The PDK used here is IHP SG13G2 with a modified .lib file: the timing, capacitance and power values were changed, while the .lef, .gds and wire RC files are unchanged. All results below are for the modified .lib, and differ from what the original PDK gives.

$ cat src/rtl/pe_ld_unit_response_flow_control.sv
// pe_ld_unit_response_flow_control
//   Load-unit end of the PE operand handshake. Load requests are turned into
//   reads of the PE local data memory (fixed READ_LATENCY). Returned words are
//   buffered in an in-order response FIFO and presented to the func-unit side
//   as memory_unit_rdy/ld_data. A credit scheme (FIFO entries + reads in
//   flight <= DEPTH) guarantees a slot for every return.
//
// Ports
//   clk, rst           clock (posedge), asynchronous active-low reset
//   ld_req_vld/addr    load request; accepted when ld_req_vld & ld_req_rdy
//   ld_req_rdy         credit available and no flush
//   flush              synchronous abort of in-flight and buffered data
//   rd_en/rd_addr      memory read strobe and address (combinational)
//   rd_data            memory data, valid READ_LATENCY cycles after rd_en
//   func_unit_rdy      func side ready; transfer when both rdy signals high
//   memory_unit_rdy    operand valid toward the func unit
//   ld_data            operand data, held until popped
//   occupancy          FIFO entries plus reads in flight
//
// Configuration
//   PE_LD_UNIT_BYPASS_EN : a return into an empty FIFO is presented in the
//   same cycle straight from rd_data; if popped then, it is never written.

module pe_ld_unit_response_flow_control #(
    parameter int unsigned DATA_W       = 32,
    parameter int unsigned ADDR_W       = 9,
    parameter int unsigned DEPTH        = 4,
    parameter int unsigned READ_LATENCY = 2
) (
    input  logic                         clk,
    input  logic                         rst,
    input  logic                         ld_req_vld,
    input  logic [ADDR_W-1:0]            ld_req_addr,
    output logic                         ld_req_rdy,
    input  logic                         flush,
    output logic                         rd_en,
    output logic [ADDR_W-1:0]            rd_addr,
    input  logic [DATA_W-1:0]            rd_data,
    input  logic                         func_unit_rdy,
    output logic                         memory_unit_rdy,
    output logic [DATA_W-1:0]            ld_data,
    output logic [$clog2(DEPTH+1)-1:0]   occupancy
);

    localparam int unsigned CNT_W = $clog2(DEPTH + 1);
    localparam int unsigned PTR_W = (DEPTH > 1) ? $clog2(DEPTH) : 1;
    localparam int unsigned RL    = READ_LATENCY;

    logic [DATA_W-1:0] mem_q [DEPTH];
    logic [DATA_W-1:0] mem_d [DEPTH];
    logic [PTR_W-1:0]  wr_ptr_q, wr_ptr_d;
    logic [PTR_W-1:0]  rd_ptr_q, rd_ptr_d;
    logic [CNT_W-1:0]  count_q, count_d;
    logic [CNT_W-1:0]  inflight_q, inflight_d;
    logic [RL-1:0]     vld_pipe_q, vld_pipe_d;

    logic              fifo_nonempty;
    logic [CNT_W:0]    occ_sum;
    logic              issue;
    logic              ret;
    logic              push;
    logic              pop;
    logic              pop_fifo;

    function automatic logic [PTR_W-1:0] ptr_inc(input logic [PTR_W-1:0] p);
        return (p == PTR_W'(DEPTH - 1)) ? '0 : p + PTR_W'(1);
    endfunction

    always_comb begin
        fifo_nonempty = (count_q != '0);
        occ_sum       = {1'b0, count_q} + {1'b0, inflight_q};
        occupancy     = occ_sum[CNT_W-1:0];
        // rst gates the credit so no read can be issued while held in reset
        ld_req_rdy    = rst & ~flush & (occ_sum < (CNT_W+1)'(DEPTH));
        issue         = ld_req_vld & ld_req_rdy;
        rd_en         = issue;
        rd_addr       = ld_req_addr;
        // a return landing in a flush cycle is dropped
        ret           = vld_pipe_q[RL-1] & ~flush;
`ifdef PE_LD_UNIT_BYPASS_EN
        memory_unit_rdy = fifo_nonempty | ret;
        ld_data         = (~fifo_nonempty & ret) ? rd_data : mem_q[rd_ptr_q];
        pop             = func_unit_rdy & memory_unit_rdy & ~flush;
        pop_fifo        = pop & fifo_nonempty;
        // a bypassed word consumed in its return cycle never enters the FIFO
        push            = ret & ~(pop & ~fifo_nonempty);
`else
        memory_unit_rdy = fifo_nonempty;
        ld_data         = mem_q[rd_ptr_q];
        pop             = func_unit_rdy & fifo_nonempty & ~flush;
        pop_fifo        = pop;
        push            = ret;
`endif
    end

    always_comb begin
        vld_pipe_d    = '0;
        vld_pipe_d[0] = issue;
        for (int unsigned i = 1; i < RL; i++) begin
            vld_pipe_d[i] = vld_pipe_q[i-1];
        end
        inflight_d = inflight_q + CNT_W'(issue) - CNT_W'(vld_pipe_q[RL-1]);
        count_d    = count_q + CNT_W'(push) - CNT_W'(pop_fifo);
        wr_ptr_d   = push ? ptr_inc(wr_ptr_q) : wr_ptr_q;
        rd_ptr_d   = pop_fifo ? ptr_inc(rd_ptr_q) : rd_ptr_q;
        mem_d      = mem_q;
        if (push) begin
            mem_d[wr_ptr_q] = rd_data;
        end
        if (flush) begin
            vld_pipe_d = '0;
            inflight_d = '0;
            count_d    = '0;
            wr_ptr_d   = '0;
            rd_ptr_d   = '0;
        end
    end

    always_ff @(posedge clk or negedge rst) begin
        if (!rst) begin
            for (int unsigned i = 0; i < DEPTH; i++) begin
                mem_q[i] <= '0;
            end
            wr_ptr_q   <= '0;
            rd_ptr_q   <= '0;
            count_q    <= '0;
            inflight_q <= '0;
            vld_pipe_q <= '0;
        end else begin
            mem_q      <= mem_d;
            wr_ptr_q   <= wr_ptr_d;
            rd_ptr_q   <= rd_ptr_d;
            count_q    <= count_d;
            inflight_q <= inflight_d;
            vld_pipe_q <= vld_pipe_d;
        end
    end

`ifndef SYNTHESIS
    logic              chk_hold_q;
    logic [DATA_W-1:0] chk_data_q;

    always_ff @(posedge clk or negedge rst) begin
        if (!rst) begin
            chk_hold_q <= 1'b0;
            chk_data_q <= '0;
        end else begin
            chk_hold_q <= memory_unit_rdy & ~func_unit_rdy & ~flush;
            chk_data_q <= ld_data;
            assert (!(push && !pop_fifo && count_q == CNT_W'(DEPTH)))
                else $error("push into full response FIFO");
            assert (!(pop_fifo && count_q == '0))
                else $error("pop from empty response FIFO");
            assert (inflight_q <= CNT_W'(RL))
                else $error("more reads in flight than READ_LATENCY");
            if (chk_hold_q) begin
                assert (memory_unit_rdy && ld_data == chk_data_q)
                    else $error("operand changed while waiting for func unit");
            end
        end
    end
`endif

endmodule
$ cat config.mk
export PLATFORM = ihp-sg13g2
export DESIGN_NAME = pe_ld_unit_response_flow_control
export DESIGN_NICKNAME = d
export VERILOG_FILES = /design/src/rtl/pe_ld_unit_response_flow_control.sv
export SDC_FILE = /design/constraint.sdc
export NUM_CORES = 1
export LEC_CHECK = 0
export ABC_AREA = 1
export BUFFER_PORTS_ARGS = -buffer_cell sg13g2_buf_2
export CORE_MARGIN = 25
export CORE_UTILIZATION = 55
export CTS_CLUSTER_SIZE = 4
export DETAILED_ROUTE_END_ITERATION = 10
export HOLD_SLACK_MARGIN = 0.08
export LIB_FILES = /design/modified/sg13g2_stdcell_typ_1p20V_25C.lib
export PLACE_DENSITY = 0.79
export SLEW_MARGIN = 40
export SYNTH_ARGS = -nofsm -noshare
export SYNTH_HDL_FRONTEND = slang
export SYNTH_SLANG_ARGS = --single-unit
export TNS_END_PERCENT = 5
$ cat constraint.sdc
create_clock -name clk -period 2.4 [get_ports clk]
set_input_delay 0.36 -clock clk [delete_from_list [all_inputs] [get_ports clk]]
set_output_delay 0.36 -clock clk [all_outputs]
set_load 0.05 [all_outputs]
$ cat ihp-sg13g2_excerpts/config.mk
# Excerpt of ihp-sg13g2/config.mk
# A value set with ?= is a default, which the design's own settings replace.
export DONT_USE_CELLS += \
sg13g2_lgcp_1 \
sg13g2_sighold \
sg13g2_slgcp_1 \
sg13g2_dfrbp_2
export IO_PLACER_V ?= Metal2
export IO_PLACER_H ?= Metal3
export MIN_ROUTING_LAYER    ?= Metal2
export MAX_ROUTING_LAYER    ?= Metal5
$ cat ihp-sg13g2_excerpts/tech.lef
# Excerpt of ihp-sg13g2/lef/sg13g2_tech.lef
LAYER Metal2
  TYPE ROUTING ;
  DIRECTION VERTICAL ;
  PITCH 0.48 ;
  WIDTH 0.20 ;
END Metal2
LAYER Metal3
  TYPE ROUTING ;
  DIRECTION HORIZONTAL ;
  PITCH 0.42 ;
  WIDTH 0.20 ;
END Metal3
LAYER Metal4
  TYPE ROUTING ;
  DIRECTION VERTICAL ;
  PITCH 0.48 ;
  WIDTH 0.20 ;
END Metal4
LAYER Metal5
  TYPE ROUTING ;
  DIRECTION HORIZONTAL ;
  PITCH 0.42 ;
  WIDTH 0.20 ;
END Metal5
# Excerpt of ihp-sg13g2/lef/sg13g2_stdcell.lef
SITE CoreSite
  CLASS CORE ;
  SIZE 0.48 BY 3.78 ;
END CoreSite
$ cat ihp-sg13g2_excerpts/setRC.tcl
# Excerpt of ihp-sg13g2/setRC.tcl
# kohm/um and pF/um, for estimates until the routed wires are extracted.
set_layer_rc -layer Metal2 -resistance 2.53519E-03 -capacitance 1.69121E-04
set_layer_rc -layer Metal3 -resistance 1.54329E-03 -capacitance 1.82832E-04
set_layer_rc -layer Metal4 -resistance 6.31424E-04 -capacitance 1.66454E-04
set_layer_rc -layer Metal5 -resistance 6.84051E-04 -capacitance 8.57431E-05
set_wire_rc -signal -resistance 2.07259E-03 -capacitance 1.73072E-04
set_wire_rc -clock -resistance 2.48603E-03 -capacitance 1.44812E-04
$ cat ihp-sg13g2_excerpts/modified/cells.lib
/* modified .lib: these are not the original PDK's values */
/* Excerpt of the modified library that the flow read. Cells: for some kinds of gate, the type with
   the most instances after synthesis of run 1. Some cells of the worst setup path after synthesis
   of run 1 are included. Some of that path's arcs have their delay table, with only the index
   points near the path's slews and loads. Further tables are examples, with their first few index
   points only. Everything else is left out. */
/* /design/modified/sg13g2_stdcell_typ_1p20V_25C.lib (modified) */
library (sg13g2_stdcell_typ_1p20V_25C) {
  delay_model : table_lookup;
  capacitive_load_unit (1,pf);
  leakage_power_unit : "1pW";
  time_unit : "1ns";
  voltage_unit : "1V";
  nom_voltage : 1.2;
  power_lut_template (POWER_7x7ds1) {
    variable_1 : input_transition_time;
    variable_2 : total_output_net_capacitance;
  }
  lu_table_template (TIMING_DELAY_7x7ds1) {
    variable_1 : input_net_transition;
    variable_2 : total_output_net_capacitance;
  }
  power_lut_template (passive_POWER_7x1ds1) {
    variable_1 : input_transition_time;
  }
  cell (sg13g2_a21oi_1) {
    area : 9.072;
    cell_leakage_power : 57.2385;
    pin (Y) {
      direction : "output";
      function : "!((A1*A2)+B1)";
      timing () {
        related_pin : "A1";
        timing_sense : negative_unate;
        timing_type : combinational;
        cell_rise (TIMING_DELAY_7x7ds1) {
          index_1 ("0.0186, 0.0966");
          index_2 ("0.001, 0.0234, 0.039");
          values ( \
            "0.0792782, 0.302008, 0.454164", \
            "0.122775, 0.356864, 0.509736" \
          );
        }
      }
    }
    pin (A1) {
      direction : "input";
      capacitance : 0.00337559;
    }
    pin (A2) {
      direction : "input";
      capacitance : 0.00341543;
    }
    pin (B1) {
      direction : "input";
      capacitance : 0.00322368;
    }
  }
  cell (sg13g2_and3_1) {
    area : 12.7008;
    cell_leakage_power : 105.597;
    pin (X) {
      direction : "output";
      function : "(A*B*C)";
      timing () {
        related_pin : "A";
        timing_sense : positive_unate;
        timing_type : combinational;
        cell_fall (TIMING_DELAY_7x7ds1) {
          index_1 ("0.0186, 0.0966");
          index_2 ("0.001, 0.0234");
          values ( \
            "0.063951, 0.124402", \
            "0.100749, 0.16276" \
          );
        }
      }
    }
    pin (A) {
      direction : "input";
      capacitance : 0.00286536;
    }
    pin (B) {
      direction : "input";
      capacitance : 0.00284128;
    }
    pin (C) {
      direction : "input";
      capacitance : 0.0028504;
    }
  }
  cell (sg13g2_buf_1) {
    area : 7.2576;
    cell_leakage_power : 51.849;
    pin (X) {
      direction : "output";
      function : "A";
    }
    pin (A) {
      direction : "input";
      capacitance : 0.00226339;
    }
  }
  cell (sg13g2_buf_8) {
    area : 23.5872;
    pin (X) {
      direction : "output";
      function : "A";
      timing () {
        related_pin : "A";
        timing_sense : positive_unate;
        timing_type : combinational;
        cell_rise (TIMING_DELAY_7x7ds1) {
          index_1 ("0.0186, 0.0966, 0.174");
          index_2 ("0.001, 0.1872");
          values ( \
            "0.0670445, 0.154453", \
            "0.112414, 0.201234", \
            "0.141931, 0.233107" \
          );
        }
      }
    }
    pin (A) {
      direction : "input";
      capacitance : 0.00856578;
    }
  }
  cell (sg13g2_dfrbpq_1) {
    area : 48.9888;
    cell_leakage_power : 306.31;
    pin (Q) {
      direction : "output";
      function : "IQ";
      timing () {
        related_pin : "CLK";
        timing_sense : non_unate;
        timing_type : rising_edge;
        cell_rise (TIMING_DELAY_7x7ds1) {
          index_1 ("0.0186, 0.0966, 0.174");
          index_2 ("0.001, 0.0234, 0.039");
          values ( \
            "0.168817, 0.23928, 0.286062", \
            "0.209394, 0.280478, 0.327385", \
            "0.237116, 0.30807, 0.354965" \
          );
        }
      }
    }
    pin (CLK) {
      direction : "input";
      capacitance : 0.00324053;
      internal_power () {
        rise_power (passive_POWER_7x1ds1) {
          index_1 ("0.0186, 0.0966");
          values ( \
            "0.00706995, 0.00682272" \
          );
        }
      }
    }
    pin (D) {
      direction : "input";
      capacitance : 0.00166096;
    }
    pin (RESET_B) {
      direction : "input";
      capacitance : 0.00595139;
    }
    ff (IQ,IQN) {
      clear : "RESET_B'";
      clocked_on : "CLK";
      next_state : "D";
    }
  }
  cell (sg13g2_inv_1) {
    area : 5.4432;
    cell_leakage_power : 42.8422;
    pin (Y) {
      direction : "output";
      function : "!(A)";
    }
    pin (A) {
      direction : "input";
      capacitance : 0.00266673;
    }
  }
  cell (sg13g2_inv_4) {
    area : 10.8864;
    pin (Y) {
      direction : "output";
      function : "!(A)";
      timing () {
        related_pin : "A";
        timing_sense : negative_unate;
        timing_type : combinational;
        cell_rise (TIMING_DELAY_7x7ds1) {
          index_1 ("0.0186, 0.0966");
          index_2 ("0.001, 0.0936");
          values ( \
            "0.0282399, 0.142652", \
            "0.0525015, 0.214333" \
          );
        }
      }
    }
    pin (A) {
      direction : "input";
      capacitance : 0.0104356;
    }
  }
  cell (sg13g2_mux2_1) {
    area : 18.144;
    cell_leakage_power : 184.754;
    pin (X) {
      direction : "output";
      function : "(!S*A0)+(S*A1)";
      timing () {
        related_pin : "A0";
        timing_sense : positive_unate;
        timing_type : combinational;
        cell_rise (TIMING_DELAY_7x7ds1) {
          index_1 ("0.0186, 0.0966");
          index_2 ("0.001, 0.0234, 0.039");
          values ( \
            "0.143083, 0.270982, 0.351376", \
            "0.207401, 0.335903, 0.416471" \
          );
        }
      }
    }
    pin (A0) {
      direction : "input";
      capacitance : 0.00239127;
    }
    pin (A1) {
      direction : "input";
      capacitance : 0.00248076;
    }
    pin (S) {
      direction : "input";
      capacitance : 0.00434327;
    }
  }
  cell (sg13g2_nand2_1) {
    area : 7.2576;
    cell_leakage_power : 44.6851;
    pin (Y) {
      direction : "output";
      function : "!(A*B)";
      timing () {
        related_pin : "A";
        timing_sense : negative_unate;
        timing_type : combinational;
        cell_fall (TIMING_DELAY_7x7ds1) {
          index_1 ("0.0966, 0.174");
          index_2 ("0.001, 0.0234");
          values ( \
            "0.0883951, 0.27655", \
            "0.10984, 0.336001" \
          );
        }
      }
      internal_power () {
        related_pin : "B";
        rise_power (POWER_7x7ds1) {
          index_1 ("0.0186, 0.0966, 0.174");
          index_2 ("0.001, 0.0234");
          values ( \
            "0.000997438, 0.00107288", \
            "0.000919433, 0.00100327", \
            "0.000978921, 0.00097174" \
          );
        }
      }
    }
    pin (A) {
      direction : "input";
      capacitance : 0.00294365;
    }
    pin (B) {
      direction : "input";
      capacitance : 0.00303768;
    }
  }
  cell (sg13g2_nor2_1) {
    area : 7.2576;
    cell_leakage_power : 48.9249;
    pin (Y) {
      direction : "output";
      function : "!(A+B)";
    }
    pin (A) {
      direction : "input";
      capacitance : 0.003588;
    }
    pin (B) {
      direction : "input";
      capacitance : 0.00344449;
    }
  }
  cell (sg13g2_nor3_2) {
    area : 16.3296;
    pin (Y) {
      direction : "output";
      function : "!(A+B+C)";
      timing () {
        related_pin : "B";
        timing_sense : negative_unate;
        timing_type : combinational;
        cell_rise (TIMING_DELAY_7x7ds1) {
          index_1 ("0.174, 0.3294");
          index_2 ("0.001, 0.0468, 0.078, 0.1296");
          values ( \
            "0.160898, 0.503246, 0.717232, 1.06945", \
            "0.188816, 0.580748, 0.799969, 1.15407" \
          );
        }
      }
    }
    pin (A) {
      direction : "input";
      capacitance : 0.00679643;
    }
    pin (B) {
      direction : "input";
      capacitance : 0.00678712;
    }
    pin (C) {
      direction : "input";
      capacitance : 0.00657478;
    }
  }
  cell (sg13g2_o21ai_1) {
    area : 9.072;
    cell_leakage_power : 62.0536;
    pin (Y) {
      direction : "output";
      function : "!((A1+A2)*B1)";
      timing () {
        related_pin : "A1";
        timing_sense : negative_unate;
        timing_type : combinational;
        cell_rise (TIMING_DELAY_7x7ds1) {
          index_1 ("0.0186, 0.0966");
          index_2 ("0.001, 0.0234, 0.039");
          values ( \
            "0.104273, 0.348858, 0.516335", \
            "0.148743, 0.39941, 0.567328" \
          );
        }
      }
      internal_power () {
        related_pin : "B1";
        rise_power (POWER_7x7ds1) {
          index_1 ("0.0186, 0.0966, 0.174");
          index_2 ("0.001, 0.0234, 0.039");
          values ( \
            "0.00117378, 0.00152972, 0.00152444", \
            "0.00106748, 0.00136613, 0.00139314", \
            "0.00117025, 0.00126587, 0.00136038" \
          );
        }
      }
    }
    pin (A1) {
      direction : "input";
      capacitance : 0.00306811;
    }
    pin (A2) {
      direction : "input";
      capacitance : 0.00303995;
    }
    pin (B1) {
      direction : "input";
      capacitance : 0.00292076;
    }
  }
  cell (sg13g2_xnor2_1) {
    area : 14.5152;
    cell_leakage_power : 111.017;
    pin (Y) {
      direction : "output";
      function : "!(A^B)";
      timing () {
        related_pin : "A";
        timing_sense : non_unate;
        timing_type : combinational;
        cell_rise (TIMING_DELAY_7x7ds1) {
          index_1 ("0.0186, 0.0966");
          index_2 ("0.001, 0.0234");
          values ( \
            "0.0962811, 0.329955", \
            "0.14503, 0.386892" \
          );
        }
      }
    }
    pin (A) {
      direction : "input";
      capacitance : 0.00511583;
    }
    pin (B) {
      direction : "input";
      capacitance : 0.00463036;
    }
  }
}
# results with the modified .lib
---- Word level (Yosys, flattened, before mapping) ----
Cells that the tools add are included.
storage, ports and cells
  bits of input ports ..................... 46
  logic and storage cells ................. 50
  bits in registers ....................... 140
  output and inout port bits .............. 47
cells by class
  $add $sub $neg .......................... 7
  equality and inequality tests ........... 2
  bitwise gates (word level) .............. 9
  muxes and demuxes ....................... 15
  order comparisons ....................... 4
  reductions and logical operators ........ 4
operators by type and width
  cell                                                                   count
  128-bit bitwise mux                                                    1
  32-bit 2-to-1 mux                                                      3
  32-bit binary-select mux with 2-bit select                             1
  32-bit demux with 2-bit select                                         1
  2-bit 2-to-1 mux                                                       7
  3-bit by 1-bit adder with 3-bit output                                 2
  1-bit AND                                                              6
  3-bit >= comparator (second input constant)                            2
  3-bit 2-to-1 mux                                                       2
  2-bit NOT with 3-bit output                                            2
  3-bit by 1-bit subtractor with 3-bit output                            2
  2-bit by 1-bit adder with 2-bit output (second input constant)         2
  3-bit by 3-bit adder with 4-bit output                                 1
  2-bit == test (second input constant)                                  2
  4-bit by 3-bit < comparator with 1-bit output (second input constant)  1
  2-bit nonzero test                                                     2
  3-bit by 1-bit < comparator with 1-bit output (second input constant)  1
  3-bit nonzero test                                                     1
  1-bit logical AND                                                      1
  1-bit NOT                                                              1

---- Longest topological paths before layout ----
Gate-level depths: netlist of run 1.
  depth after elaboration ................. 7
  depth in mapped cells ................... 11
  depth with buffers taken out ............ 10

---- Least setup slack after synthesis of run 1 ----
Ideal clock, no wire load.
  kind .................................... input-to-reg
  start point ............................. in flush
  end point ............................... reg inflight_q[2]
  cell stages on the path ................. 8
  data arrival time ....................... 1.992 ns
  required time ........................... 2.272 ns
  path buffers ............................ 1
  library setup time ...................... 0.128 ns
  path slack .............................. 0.280 ns
  cells stage by stage .................... inv_4 buf_8 nand3_1 nor3_2 nand3_1 nand2_1 nand2_1 and3_1
between the ends
  longest elaborated chain between the ends .. 7
ends and longest elaborated chain
  what                                         line  RTL
  start: declaration                           35    input logic flush,
  1-bit NOT                                    74    ld_req_rdy = rst & ~flush & (occ_sum < (CNT_W+1)'(DEPTH));
  1-bit AND (2 in series)                      74
  1-bit AND                                    75    issue = ld_req_vld & ld_req_rdy;
  named net rd_en                              36    output logic rd_en,
  3-bit by 1-bit adder with 3-bit output       102   inflight_d = inflight_q + CNT_W'(issue) - CNT_W'(vld_pipe_q[RL-1]);
  3-bit by 1-bit subtractor with 3-bit output  102
  3-bit 2-to-1 mux                             110   if (flush) begin
  named net inflight_d[2]                      54    logic [CNT_W-1:0] inflight_q, inflight_d;
  end signal: assignment                       134   inflight_q <= inflight_d;
  end: declaration                             54
The timed path passes the listed nets, and every way through them passes these cells.
A chain may end at the register's enable or synchronous reset.

---- Worst setup path in the final report of run 1 ----
  start point ............................. reg rd_ptr_q[0]
  end point ............................... out ld_data[5]
between the ends
  longest elaborated chain between the ends .. 4
ends and longest elaborated chain
  what                                                   line  RTL
  start: declaration                                     52    logic [PTR_W-1:0] rd_ptr_q, rd_ptr_d;
  start signal: assignment                               132   rd_ptr_q <= rd_ptr_d;
  2-bit NOT with 3-bit output (implied by the code)      89    ld_data = mem_q[rd_ptr_q];
  32-bit binary-select mux with 2-bit select             89
  32-bit 2-to-1 mux (implied by the code) (2 in series)  89
  end: declaration                                       41    output logic [DATA_W-1:0] ld_data,
Every way passes these cells. The select of a mux whose other input is x is not followed.

---- Cells and area after synthesis of run 1, for the excerpt's cell types ----
cells by type
  cell type                      count  total area (µm²)
  nand2_1                        202    1466.0
  dfrbpq_1                       140    6858.4
  o21ai_1                        132    1197.5
  a21oi_1                        66     598.8
  buf_1                          61     442.7
  inv_1                          43     234.1
  nor2_1                         8      58.1
  xnor2_1                        6      87.1
  and3_1                         5      63.5
  buf_8                          1      23.6
  mux2_1                         1      18.1
  nor3_2                         1      16.3
  inv_4                          1      10.9
  types not in the excerpt (10)  60     662.9
  total                          727    11738.0

---- Cell delays on the worst setup path before layout of run 1 ----
Ideal clock, no wire load.
launch
  kind .................................... input-to-reg
  input arrival ........................... 0.3600 ns
arc by arc
  cell type  arc   transitions  input transition (ns)  fanout  load capacitance (pF)  arc delay (ns)  arrival at the output (ns)
  inv_4      A->Y  fall->rise   0.0000                 2       0.0116                 0.0342          0.3942
  buf_8      A->X  rise->rise   0.0275                 10      0.0298                 0.0857          0.4800
  nand3_1    B->Y  rise->fall   0.0344                 2       0.0104                 0.1940          0.6739
  nor3_2     B->Y  fall->rise   0.1927                 5       0.0599                 0.6029          1.2768
  nand3_1    A->Y  rise->fall   0.6283                 3       0.0086                 0.3793          1.6561
  nand2_1    A->Y  fall->rise   0.3107                 1       0.0030                 0.1311          1.7872
  nand2_1    A->Y  rise->fall   0.1175                 1       0.0029                 0.1108          1.8980
  and3_1     A->X  fall->fall   0.0788                 1       0.0017                 0.0942          1.9922
end of the path
  data arrival time ....................... 1.9922 ns
  required time ........................... 2.2720 ns
  path slack .............................. 0.2798 ns

# results with the modified .lib
==> summary.md, run 1 <==
| Metric | Value |
|---|---|
| Status | `finished, violations left` |
| Violated checks | `fanout limit` |
| Final setup viols | `0` |
| Number of global-route vias before repair | `about 5,700` |
| Diodes inserted | `0` |
| Crit path DAT | `~2 ns` |
| Yosys reg bits | `140` |
| Routability Congestion | `0.508` |
| Number of setup buffers added after CTS | `0` |
| Worst setup EP type | `output port` |
| CP startpoint kind | `flop` |
| Share of cells above drive strength 1 | `0.177` |
| Max_slew headroom | `0.809` |
| Port Buf Inserts | `74` |
| Placed Area | `12,600 µm²` |
| Synth warn | `1` |
| Max-fanout violation count | `1` |
| CTS tree | `built` |
| Total CTS buffers | `just under 50` |
| Tcrit/Tclk final | `0.991` |
| Top-area cell type share of the netlist area | `0.584` |
| Nets | `930` |
| CTS max path bufs | `3` |
| Hold crit path type | `input port to flop` |
| GR Util All Layers | `0.0825` |
| RSZ-0062 raised after global routing | `yes` |
| Drt via density | `approximately 6.3` |
| Cells after DPL | `roughly 830` |
| # IOs | `93` |
| Synth Net Count | `773` |
| WS Path Type | `flop to output port` |
| Worst Reg-to-Reg Cells | `6` |
| Layout Cells excl Fill | `just under 900` |
| Fin. Hold Viols | `0` |
| Starting Density | `0.562` |
| Num rows | `38` |
| Initial antenna violation count | `0` |
| Sequential element share of the synthesized area | `0.584` |
| CP max FO | `8` |
| Die width | `196 µm` |
| Max-cap violations | `0` |
| # H-tree levels | `5` |
| CTS root buffer | `buf_8` |
| Pleak | `between 0.4 and 0.5 µW` |
| Worst Max-Slew Pin Slew | `roughly 0.48 ns` |
| Finished Cell Area | `between 10,000 and 15,000 µm²` |
| Die ar. | `~38,000 µm²` |
| Core region area | `20,900 µm²` |
| GRT Residual Overflow | `0` |
| Post-route DRC | `0` |
| Routed Antenna Nets | `0` |
| WHS | `around 0.19 ns` |
| Largest net degree at the start of global routing | `17` |
| # fillers | `just under 1,000` |
| Final Critical Period | `around 2.4 ns` |
| CP required | `just over 2 ns` |
| Yosys top cell by area | `dfrbpq_1` |
| Detailed-route wire length | `between 20 and 25 mm` |
| F_max | `around 420 MHz` |
| R2R Setup Slk | `roughly 0.63 ns` |
| Power per cell area | `428 nW/µm²` |
| DPL Wire Length | `around 17 mm` |
| Netlist cell types | `23` |
| Ranking of synthesized cells by area | `dfrbpq_1, nand2_1, o21ai_1` |
| Area delta synth->final | `21.9%` |
| Hold buffers post-CTS | `0` |
| Reg clk slew, reported paths | `about 0.03 ns` |
| WL per Instance | `26.4 µm` |
| Initial DRC count | `between 400 and 500` |
| Detailed-route via count | `roughly 5,600` |
| Fin. max-slew vios | `0` |
| Chip Height | `196 µm` |
| Hold Path Depth | `3` |
| Mapped Area | `approximately 12,000 µm²` |
| # Taps | `0` |
| Clock skew | `roughly 0.0053 ns` |
| First-pass GRT wire length | `between 30 and 40 mm` |
| Syn Inst Count | `between 700 and 800` |
| Clock insertion delay at the later pin of the skew report | `0.45 ns` |
| Maximum VDD drop | `0.00768 V` |
| Clock sink total | `140` |
| Drt pass-1 iters | `4` |
| Mean post-synth cell area | `approximately 16 µm²` |
| Total power | `6130 µW` |
[layout by cell type, fill, tap and decap left out]
cell,synthesis,final
buf_8,1,33
nor2b_1,2,2
and2_1,3,3
nor3_2,1,1
nor2_1,8,8
o21ai_1,132,132
buf_16,1,16
and4_1,1,1
nand2_1,202,202
nand3_1,10,10
xor2_1,2,2
inv_2,0,2
buf_1,61,81
xnor2_1,6,6
buf_4,0,15
mux2_1,1,1
nand2_2,4,4
buf_2,0,85
nand2b_1,4,4
dfrbpq_1,140,140
inv_4,1,1
a22oi_1,32,32
a21oi_1,66,66
and3_1,5,5
nor2_2,1,1
inv_1,43,41
[sequential cells by signal, summed over array words and instances (netlist names)]
signal	cells
count_q	3
inflight_q	3
mem_q	128
rd_ptr_q	2
vld_pipe_q	2
wr_ptr_q	2
[worst paths after layout]
check	to	from
hold reg to reg	vld_pipe_q[1]$_DFF_PN0_	vld_pipe_q[0]$_DFF_PN0_
setup / recovery	ld_data[5]	rd_ptr_q[0]$_DFFE_PN0P_
min in group asynchronous	inflight_q[2]$_DFF_PN0_	rst
hold / removal	inflight_q[0]$_DFF_PN0_	flush
max in group asynchronous	mem_q[0]$_DFFE_PN0P_	rst
setup reg to reg	mem_q[98]$_DFFE_PN0P_	vld_pipe_q[1]$_DFF_PN0_
[layer usage]
layer   track usage  wire length [µm]  vias to the layer above
Metal3        0.122              9970                      147
Metal2        0.214             12800                     2617
Metal5            0                 0                        -
Metal1            -                 -                     2844
Metal4      0.00377               786                        0
[kinds of logic (layout without fill, tap and decap cells)]
family / count (synthesis) / count (layout) / synth area share
xor+xnor: 8 / 8 / 0.00989
flops: 140 / 140 / 0.584
simple gates: 241 / 241 / 0.157
mux: 1 / 1 / 0.00155
compound gates: 230 / 230 / 0.183
buf+inv: 107 / 274 / 0.0645
[worst max-delay path, stage by stage, from the launching register on]
cell and delay, ns:
dfrbpq_1 0.29, buf_1 0.22, buf_1 0.27, a21oi_1 0.24, a22oi_1 0.29, buf_2 0.26
[synthesized netlist by cell type]
| master | instances |
|---|---|
| inv_1 | 43 |
| mux2_1 | 1 |
| dfrbpq_1 | 140 |
| buf_16 | 1 |
| buf_8 | 1 |
| nand2_2 | 4 |
| inv_4 | 1 |
| nand2_1 | 202 |
| nor3_2 | 1 |
| o21ai_1 | 132 |
| and2_1 | 3 |
| nor2_2 | 1 |
| a22oi_1 | 32 |
| and4_1 | 1 |
| and3_1 | 5 |
| xor2_1 | 2 |
| nor2b_1 | 2 |
| a21oi_1 | 66 |
| nand3_1 | 10 |
| nor2_1 | 8 |
| xnor2_1 | 6 |
| nand2b_1 | 4 |
| buf_1 | 61 |
[final cells by class]
class	count	area (µm²)	area share
Sequential cell	140	6860	0.479
Clock buffer	61	1680	0.117
Multi-Input combinational cell	480	4120	0.288
Inverter	44	249	0.0174
Timing Repair Buffer	169	1400	0.0980
[report_power, final]
part           internal (µW)  switching (µW)
Clock                   1420             892
Combinational            297            1120
Sequential              2270             121
Total                   4000            2130
[per-stage QoR]
stage                util  setup TNS [ns]  worst slack (ns)
floorplan               -               0             0.280
global placement    0.604               0             0.516
detailed placement  0.604               0             0.438
CTS                 0.684               0            0.0192
global route        0.685          -0.133           -0.0726
finish              0.685               0            0.0225
[timing repair]
item | 4_1_cts | 5_1_grt
gates resized for setup | 2 | 8
gates cloned | 0 | 0
setup endpoints to repair | 7 | 28
pin swaps | 0 | 1
Note: power is estimated with default switching activity, not from simulation.
==> run 2, diff against run 1 <==
--- a/config.mk
+++ b/config.mk
@@ -14,7 +14,6 @@
 export HOLD_SLACK_MARGIN = 0.08
 export LIB_FILES = /design/modified/sg13g2_stdcell_typ_1p20V_25C.lib
 export PLACE_DENSITY = 0.79
-export SLEW_MARGIN = 40
 export SYNTH_ARGS = -nofsm -noshare
 export SYNTH_HDL_FRONTEND = slang
 export SYNTH_SLANG_ARGS = --single-unit
==> constraint.sdc (replaced) <==
create_clock -name clk -period 2.4 [get_ports clk]
set_input_delay 0.36 -clock clk [delete_from_list [all_inputs] [get_ports clk]]
set_output_delay 0.36 -clock clk [all_outputs]
set_load 0.005 [all_outputs]
# results with the modified .lib
==> summary.md, run 2 (synthesis results as in run 1) <==
| Metric | Value |
|---|---|
| CP startpoint kind | `flop (unchanged)` |
| Number of global-route vias before repair | `5,846 (was 5,707)` |
| Port Buf Inserts | `74 (unchanged)` |
| Max-fanout violation count | `1 (unchanged)` |
| WL per Instance | `26.4 µm (about the same)` |
| F_max | `452 MHz (was 421 MHz)` |
| DPL Wire Length | `17.3 mm (was 17.4 mm)` |
| Diodes inserted | `0 (unchanged)` |
| Total power | `5600 µW (was 6130 µW)` |
| Clock sink total | `140 (unchanged)` |
| Maximum VDD drop | `0.0106 V (was 0.00768 V)` |
| Critical path's slowest cell | `dfrbpq_1 (unchanged)` |
| GRT Residual Overflow | `0 (unchanged)` |
| Num rows | `38 (unchanged)` |
| Hold Path Depth | `3 (unchanged)` |
| Detailed-route wire length | `23.6 mm (about the same)` |
| Routed wl Metal3 | `10.5 mm (was 9.97 mm)` |
| Cells after DPL | `833 (unchanged)` |
| CTS root buffer | `buf_8 (unchanged)` |
| Die ar. | `38,500 µm² (unchanged)` |
| GR Util All Layers | `0.0825 (about the same)` |
| Leading cell type in the layout, fill and taps excluded | `nand2_1 (unchanged)` |
| Violated checks | `fanout limit (unchanged)` |
| Total CTS buffers | `49 (unchanged)` |
| CP required | `2.04 ns (about the same)` |
| Fin. Hold Viols | `0 (unchanged)` |
| Most common cell on crit path | `buf_2 (was buf_1)` |
| Reg clk slew, reported paths | `0.03 ns (about the same)` |
| Status | `finished, violations left (unchanged)` |
| Clock skew | `0.00750 ns (was 0.00534 ns)` |
| Tcrit/Tclk final | `0.923 (was 0.991)` |
| Final Critical Period | `2.21 ns (was 2.38 ns)` |
| Area delta synth->final | `22.0% (was 21.9%)` |
| Chip Height | `196 µm (unchanged)` |
| Drt via density | `6.38 (was 6.27)` |
| Worst Reg-to-Reg Cells | `6 (unchanged)` |
| Min-delay src | `flush (unchanged)` |
| Power per cell area | `391 nW/µm² (was 428 nW/µm²)` |
| CP max FO | `8 (unchanged)` |
| Final setup margin | `0.185 ns (was 0.0225 ns)` |
| R2r startpoint | `vld_pipe_q[1]$_DFF_PN0_ (unchanged)` |
| Largest register FFs | `128 (unchanged)` |
| Post-route DRC | `0 (unchanged)` |
| Critical-path cell list | `buf_2 > buf_2 > buf_2 > a21oi_1 > a22oi_1 > buf_2 (was buf_1 > buf_1 > a21oi_1 > a22oi_1 > buf_2)` |
| Worst reg2reg path endpoint | `mem_q[42]$_DFFE_PN0P_ (was mem_q[98]$_DFFE_PN0P_)` |
| Max_slew headroom | `0.764 (was 0.809)` |
| Share of cells above drive strength 1 | `0.179 (was 0.177)` |
| # H-tree levels | `5 (unchanged)` |
| Slowest stage delay, CP | `0.30 ns (was 0.29 ns)` |
| Final setup viols | `0 (unchanged)` |
| Largest regs | `mem_q x128, count_q x3, inflight_q x3 (unchanged)` |
| Pleak | `0.405 µW (was 0.408 µW)` |
| R2R Setup Slk | `0.62 ns (was 0.63 ns)` |
| Routed Antenna Nets | `0 (unchanged)` |
| First-pass GRT wire length | `37.8 mm (was 37.6 mm)` |
| Largest Register | `mem_q (unchanged)` |
| Die width | `196 µm (unchanged)` |
| Fin. max-slew vios | `0 (unchanged)` |
| Drt pass-1 iters | `4 (unchanged)` |
| Crit path DAT | `1.85 ns (was 2.02 ns)` |
| Place WS | `0.423 ns (was 0.438 ns)` |
| Largest net degree at the start of global routing | `17 (unchanged)` |
| Worst Max-Slew Pin Slew | `0.591 ns (was 0.478 ns)` |
| Initial antenna violation count | `0 (unchanged)` |
| Detailed-route via count | `5,701 (was 5,608)` |
| Clock insertion delay at the later pin of the skew report | `0.45 ns (about the same)` |
| WS Path Type | `flop to output port (unchanged)` |
| # Taps | `0 (unchanged)` |
| Layout Cells excl Fill | `894 (unchanged)` |
| Commonest cells after routing, fill and taps aside | `nand2_1, dfrbpq_1, o21ai_1 (unchanged)` |
| # IOs | `93 (unchanged)` |
| Routed wl Metal4 | `822 µm (was 786 µm)` |
| CTS tree | `built (unchanged)` |
| Max-cap violations | `0 (unchanged)` |
| Routed Metal2 length | `12.2 mm (was 12.8 mm)` |
| Starting Density | `0.562 (unchanged)` |
| Initial DRC count | `407 (was 408)` |
| WHS | `0.197 ns (was 0.186 ns)` |
| Routability Congestion | `0.501 (was 0.508)` |
| WHS Endpoint | `inflight_q[2]$_DFF_PN0_ (was inflight_q[0]$_DFF_PN0_)` |
| CTS max path bufs | `3 (unchanged)` |
| Nets | `930 (unchanged)` |
| Worst setup EP type | `output port (unchanged)` |
| Core region area | `20,900 µm² (unchanged)` |
| Hold crit path type | `input port to flop (unchanged)` |
run 2: cell types whose count changed in the layout (fill, tap and decap cells not counted):
cell | before | now
buf_2 | 85 | 88
buf_1 | 81 | 79
inv_2 | 2 | 0
inv_4 | 1 | 3
buf_4 | 15 | 14
run 2: timing repair:
action                                  CTS  global route
hold buffers                              0             0
cloned                                    0             0
setup buffers                             0             0
pin swaps                                 0             2
resized for setup                         3             9
endpoints found under the setup margin   15            22
run 2: critical path: cells and delay by family, from the launching register on:
family                 cells  cell delay [ns]
flip-flops                 1             0.30
buffers and inverters      4             0.72
AO/OA/AOI/OAI              2             0.39
run 2: per-layer routing:
layer | global-route usage | share of wire | vias up
Metal4 | 0.00160 | 0.035 | 0
Metal1 | - | - | 2844
Metal3 | 0.129 | 0.45 | 169
Metal2 | 0.208 | 0.52 | 2688
Metal5 | 0 | 0 | -
run 2: final cells by class:
cell class | count | area, µm²
Sequential cell | 140 | 6860
Fill cell | 978 | 6570
Multi-Input combinational cell | 480 | 4120
Clock buffer | 61 | 1680
Timing Repair Buffer | 169 | 1400
Inverter | 44 | 256
run 2: power breakdown:
group	switching (µW)	total, µW	internal [µW]
clock network	895	2320	1420
logic	587	877	290
registers	129	2400	2270
total	1610	5600	3990
run 2: stage by stage:
| stage | TNS (ns) | cell area, µm² | util |
|---|---|---|---|
| finish | 0 | 14300 | 0.685 |
| global placement | 0 | 12600 | 0.604 |
| global route | -0.00579 | 14300 | 0.685 |
| floorplan | 0 | 11700 | - |
| detailed placement | 0 | 12600 | 0.604 |
| CTS | 0 | 14300 | 0.684 |
run 2: how the worst max path moves through the flow:
stage                              end  depth (start not counted)                     from
4_1_cts                     ld_data[9]                          6  rd_ptr_q[0]$_DFFE_PN0P_
5_1_grt                    ld_data[10]                          6  rd_ptr_q[0]$_DFFE_PN0P_
2_1_floorplan  inflight_q[2]$_DFF_PN0_                          8                    flush
3_3_place_gp                ld_data[6]                          6  rd_ptr_q[0]$_DFFE_PN0P_
3_5_place_dp     mem_q[45]$_DFFE_PN0P_                          8                    flush
6_report                   ld_data[27]                          6  rd_ptr_q[0]$_DFFE_PN0P_
==> run 3, diff against run 2 <==
--- a/config.mk
+++ b/config.mk
@@ -8,12 +8,12 @@
 export ABC_AREA = 1
 export BUFFER_PORTS_ARGS = -buffer_cell sg13g2_buf_2
 export CORE_MARGIN = 25
-export CORE_UTILIZATION = 55
+export CORE_UTILIZATION = 50
 export CTS_CLUSTER_SIZE = 4
 export DETAILED_ROUTE_END_ITERATION = 10
 export HOLD_SLACK_MARGIN = 0.08
 export LIB_FILES = /design/modified/sg13g2_stdcell_typ_1p20V_25C.lib
-export PLACE_DENSITY = 0.79
+export PLACE_DENSITY = 0.73
 export SYNTH_ARGS = -nofsm -noshare
 export SYNTH_HDL_FRONTEND = slang
 export SYNTH_SLANG_ARGS = --single-unit
# results with the modified .lib
==> summary.md, run 3 (synthesis results as in run 1) <==
| Metric | Value |
|---|---|
| Detailed-route via count | `5,559 (was 5,701)` |
| Chip Height | `203 µm (was 196 µm)` |
| GRT Residual Overflow | `0 (unchanged)` |
| # fillers | `1,172 (was 978)` |
| Port Buf Inserts | `74 (unchanged)` |
| Cells after DPL | `831 (was 833)` |
| Total CTS buffers | `49 (unchanged)` |
| Routed Antenna Nets | `0 (unchanged)` |
| # H-tree levels | `5 (unchanged)` |
| Die ar. | `41,300 µm² (was 38,500 µm²)` |
| Drt via density | `6.23 (was 6.38)` |
| DPL Wire Length | `17.5 mm (was 17.3 mm)` |
| R2r startpoint | `count_q[1]$_DFF_PN0_ (was vld_pipe_q[1]$_DFF_PN0_)` |
| Largest Register | `mem_q (unchanged)` |
| Max-cap violations | `0 (unchanged)` |
| Max-fanout violation count | `1 (unchanged)` |
| Drt pass-1 iters | `4 (unchanged)` |
| Detailed-route wire length | `23.8 mm (was 23.6 mm)` |
| Leading cell type in the layout, fill and taps excluded | `nand2_1 (unchanged)` |
| Worst setup EP type | `output port (unchanged)` |
| Fin. max-slew vios | `0 (unchanged)` |
| Tcrit/Tclk final | `0.952 (was 0.923)` |
| CTS root buffer | `buf_8 (unchanged)` |
| Number of global-route vias before repair | `5,708 (was 5,846)` |
| Largest register FFs | `128 (unchanged)` |
| Status | `finished, violations left (unchanged)` |
| RSZ-0062 raised after global routing | `yes` |
| Clock skew | `0.00788 ns (was 0.00750 ns)` |
| CP startpoint kind | `flop (unchanged)` |
| Multi-input gate area | `4120 µm² (unchanged)` |
| WS Path Type | `flop to output port (unchanged)` |
| Hold crit path type | `input port to async pin (was input port to flop)` |
| Setup TNS Final | `0 ns (unchanged)` |
| Diodes inserted | `0 (unchanged)` |
| Share of cells above drive strength 1 | `0.172 (was 0.179)` |
| Sequential Area | `6860 µm² (unchanged)` |
| Initial DRC count | `292 (was 407)` |
| Num rows | `40 (was 38)` |
| Starting Density | `0.509 (was 0.562)` |
| Final Critical Period | `2.29 ns (was 2.21 ns)` |
| Area delta synth->final | `21.6% (was 22.0%)` |
| Die width | `203 µm (was 196 µm)` |
| Final setup viols | `0 (unchanged)` |
| Routability Congestion | `0.520 (was 0.501)` |
| WL per Instance | `26.7 µm (was 26.4 µm)` |
| Layout Cells excl Fill | `892 (was 894)` |
| CTS tree | `built (unchanged)` |
| Nets | `928 (was 930)` |
| Largest regs | `mem_q x128, count_q x3, inflight_q x3 (unchanged)` |
| Crit path DAT | `1.93 ns (was 1.85 ns)` |
| Worst reg2reg path endpoint | `inflight_q[2]$_DFF_PN0_ (was mem_q[42]$_DFFE_PN0P_)` |
| GR Util All Layers | `0.0770 (was 0.0825)` |
| # IOs | `93 (unchanged)` |
| CP required | `2.04 ns (about the same)` |
| Power per cell area | `392 nW/µm² (was 391 nW/µm²)` |
| Post-route DRC | `0 (unchanged)` |
| Reg clk slew, reported paths | `0.03 ns (about the same)` |
| Commonest cells after routing, fill and taps aside | `nand2_1, dfrbpq_1, o21ai_1 (unchanged)` |
| Worst Max-Slew Pin Slew | `0.461 ns (was 0.591 ns)` |
| R2R Setup Slk | `0.66 ns (was 0.62 ns)` |
| Initial antenna violation count | `0 (unchanged)` |
| Core region area | `23,100 µm² (was 20,900 µm²)` |
| Largest net degree at the start of global routing | `17 (unchanged)` |
| First-pass GRT wire length | `37.4 mm (was 37.8 mm)` |
| Maximum VDD drop | `0.0100 V (was 0.0106 V)` |
| Worst Reg-to-Reg Cells | `7 (was 6)` |
| Clock sink total | `140 (unchanged)` |
| Clock insertion delay at the later pin of the skew report | `0.46 ns (was 0.45 ns)` |
| CTS max path bufs | `3 (unchanged)` |
| F_max | `437 MHz (was 452 MHz)` |
| Hold buffers post-CTS | `0 (unchanged)` |
| Pleak | `0.536 µW (was 0.405 µW)` |
| Number of setup buffers added after CTS | `0 (unchanged)` |
| # Taps | `0 (unchanged)` |
| Fin. Hold Viols | `0 (unchanged)` |
| Violated checks | `fanout limit (unchanged)` |
| CP max FO | `8 (unchanged)` |
| Max_slew headroom | `0.816 (was 0.764)` |
-- run 3: cell types whose count changed in the layout (fill, tap and decap cells not counted) --
cell,previous run,this run
buf_2,88,83
buf_1,79,84
inv_4,3,2
buf_4,14,12
inv_2,0,1
-- run 3: critical path, stage by stage (launching register included) --
cell and delay, ns:
dfrbpq_1 0.31, buf_1 0.26, buf_2 0.23, buf_1 0.21
a21oi_1 0.12, a22oi_1 0.20, buf_2 0.16
-- run 3: worst max-delay path by stage --
stage,startpoint,to,slack [ns]
after floorplan,flush,inflight_q[2]$_DFF_PN0_,0.76
after global placement,flush,mem_q[21]$_DFFE_PN0P_,0.45
after detailed placement,flush,mem_q[20]$_DFFE_PN0P_,0.39
after CTS,rd_ptr_q[1]$_DFFE_PN0P_,ld_data[22],0.01
after global routing,rd_ptr_q[1]$_DFFE_PN0P_,ld_data[15],-0.04
final,rd_ptr_q[1]$_DFFE_PN0P_,ld_data[22],0.11
-- run 3: final cells by class --
cell class / count / share of cell area
Timing Repair Buffer: 167 / 0.0954
Sequential cell: 140 / 0.480
Multi-Input combinational cell: 480 / 0.289
Inverter: 44 / 0.0177
Clock buffer: 61 / 0.118
-- run 3: repair_timing --
item                       4_1_cts  5_1_grt
hold endpoints to repair         0        0
cloned                           0        0
resized for setup                2        4
pin swaps                        0        1
setup endpoints to repair        5       16
-- run 3: power breakdown --
group	switching, µW	internal [µW]	total [µW]
registers	124	2270	2400
clock network	888	1430	2310
logic	600	288	888
-- run 3: routing by layer --
metal | share of wire | GRT usage | wire, µm | vias up
Metal2 | 0.53 | 0.196 | 12700 | 2605
Metal5 | 0 | 0 | 0 | -
Metal4 | 0.032 | 0.000635 | 761 | 0
Metal1 | - | - | - | 2838
Metal3 | 0.43 | 0.120 | 10300 | 116
-- run 3: per-stage QoR --
stage / instance area (µm²) / setup slack (ns) / power, µW / hold slack [ns] / util
after floorplan: 11700 / 0.763 / 2850 / 0.271 / -
after global placement: 12600 / 0.446 / 3280 / 0.282 / 0.545
after detailed placement: 12600 / 0.390 / 3310 / 0.282 / 0.545
after CTS: 14300 / 0.00952 / 5640 / 0.161 / 0.618
after global routing: 14300 / -0.0404 / 5900 / 0.151 / 0.619
final: 14300 / 0.114 / 5600 / 0.184 / 0.619
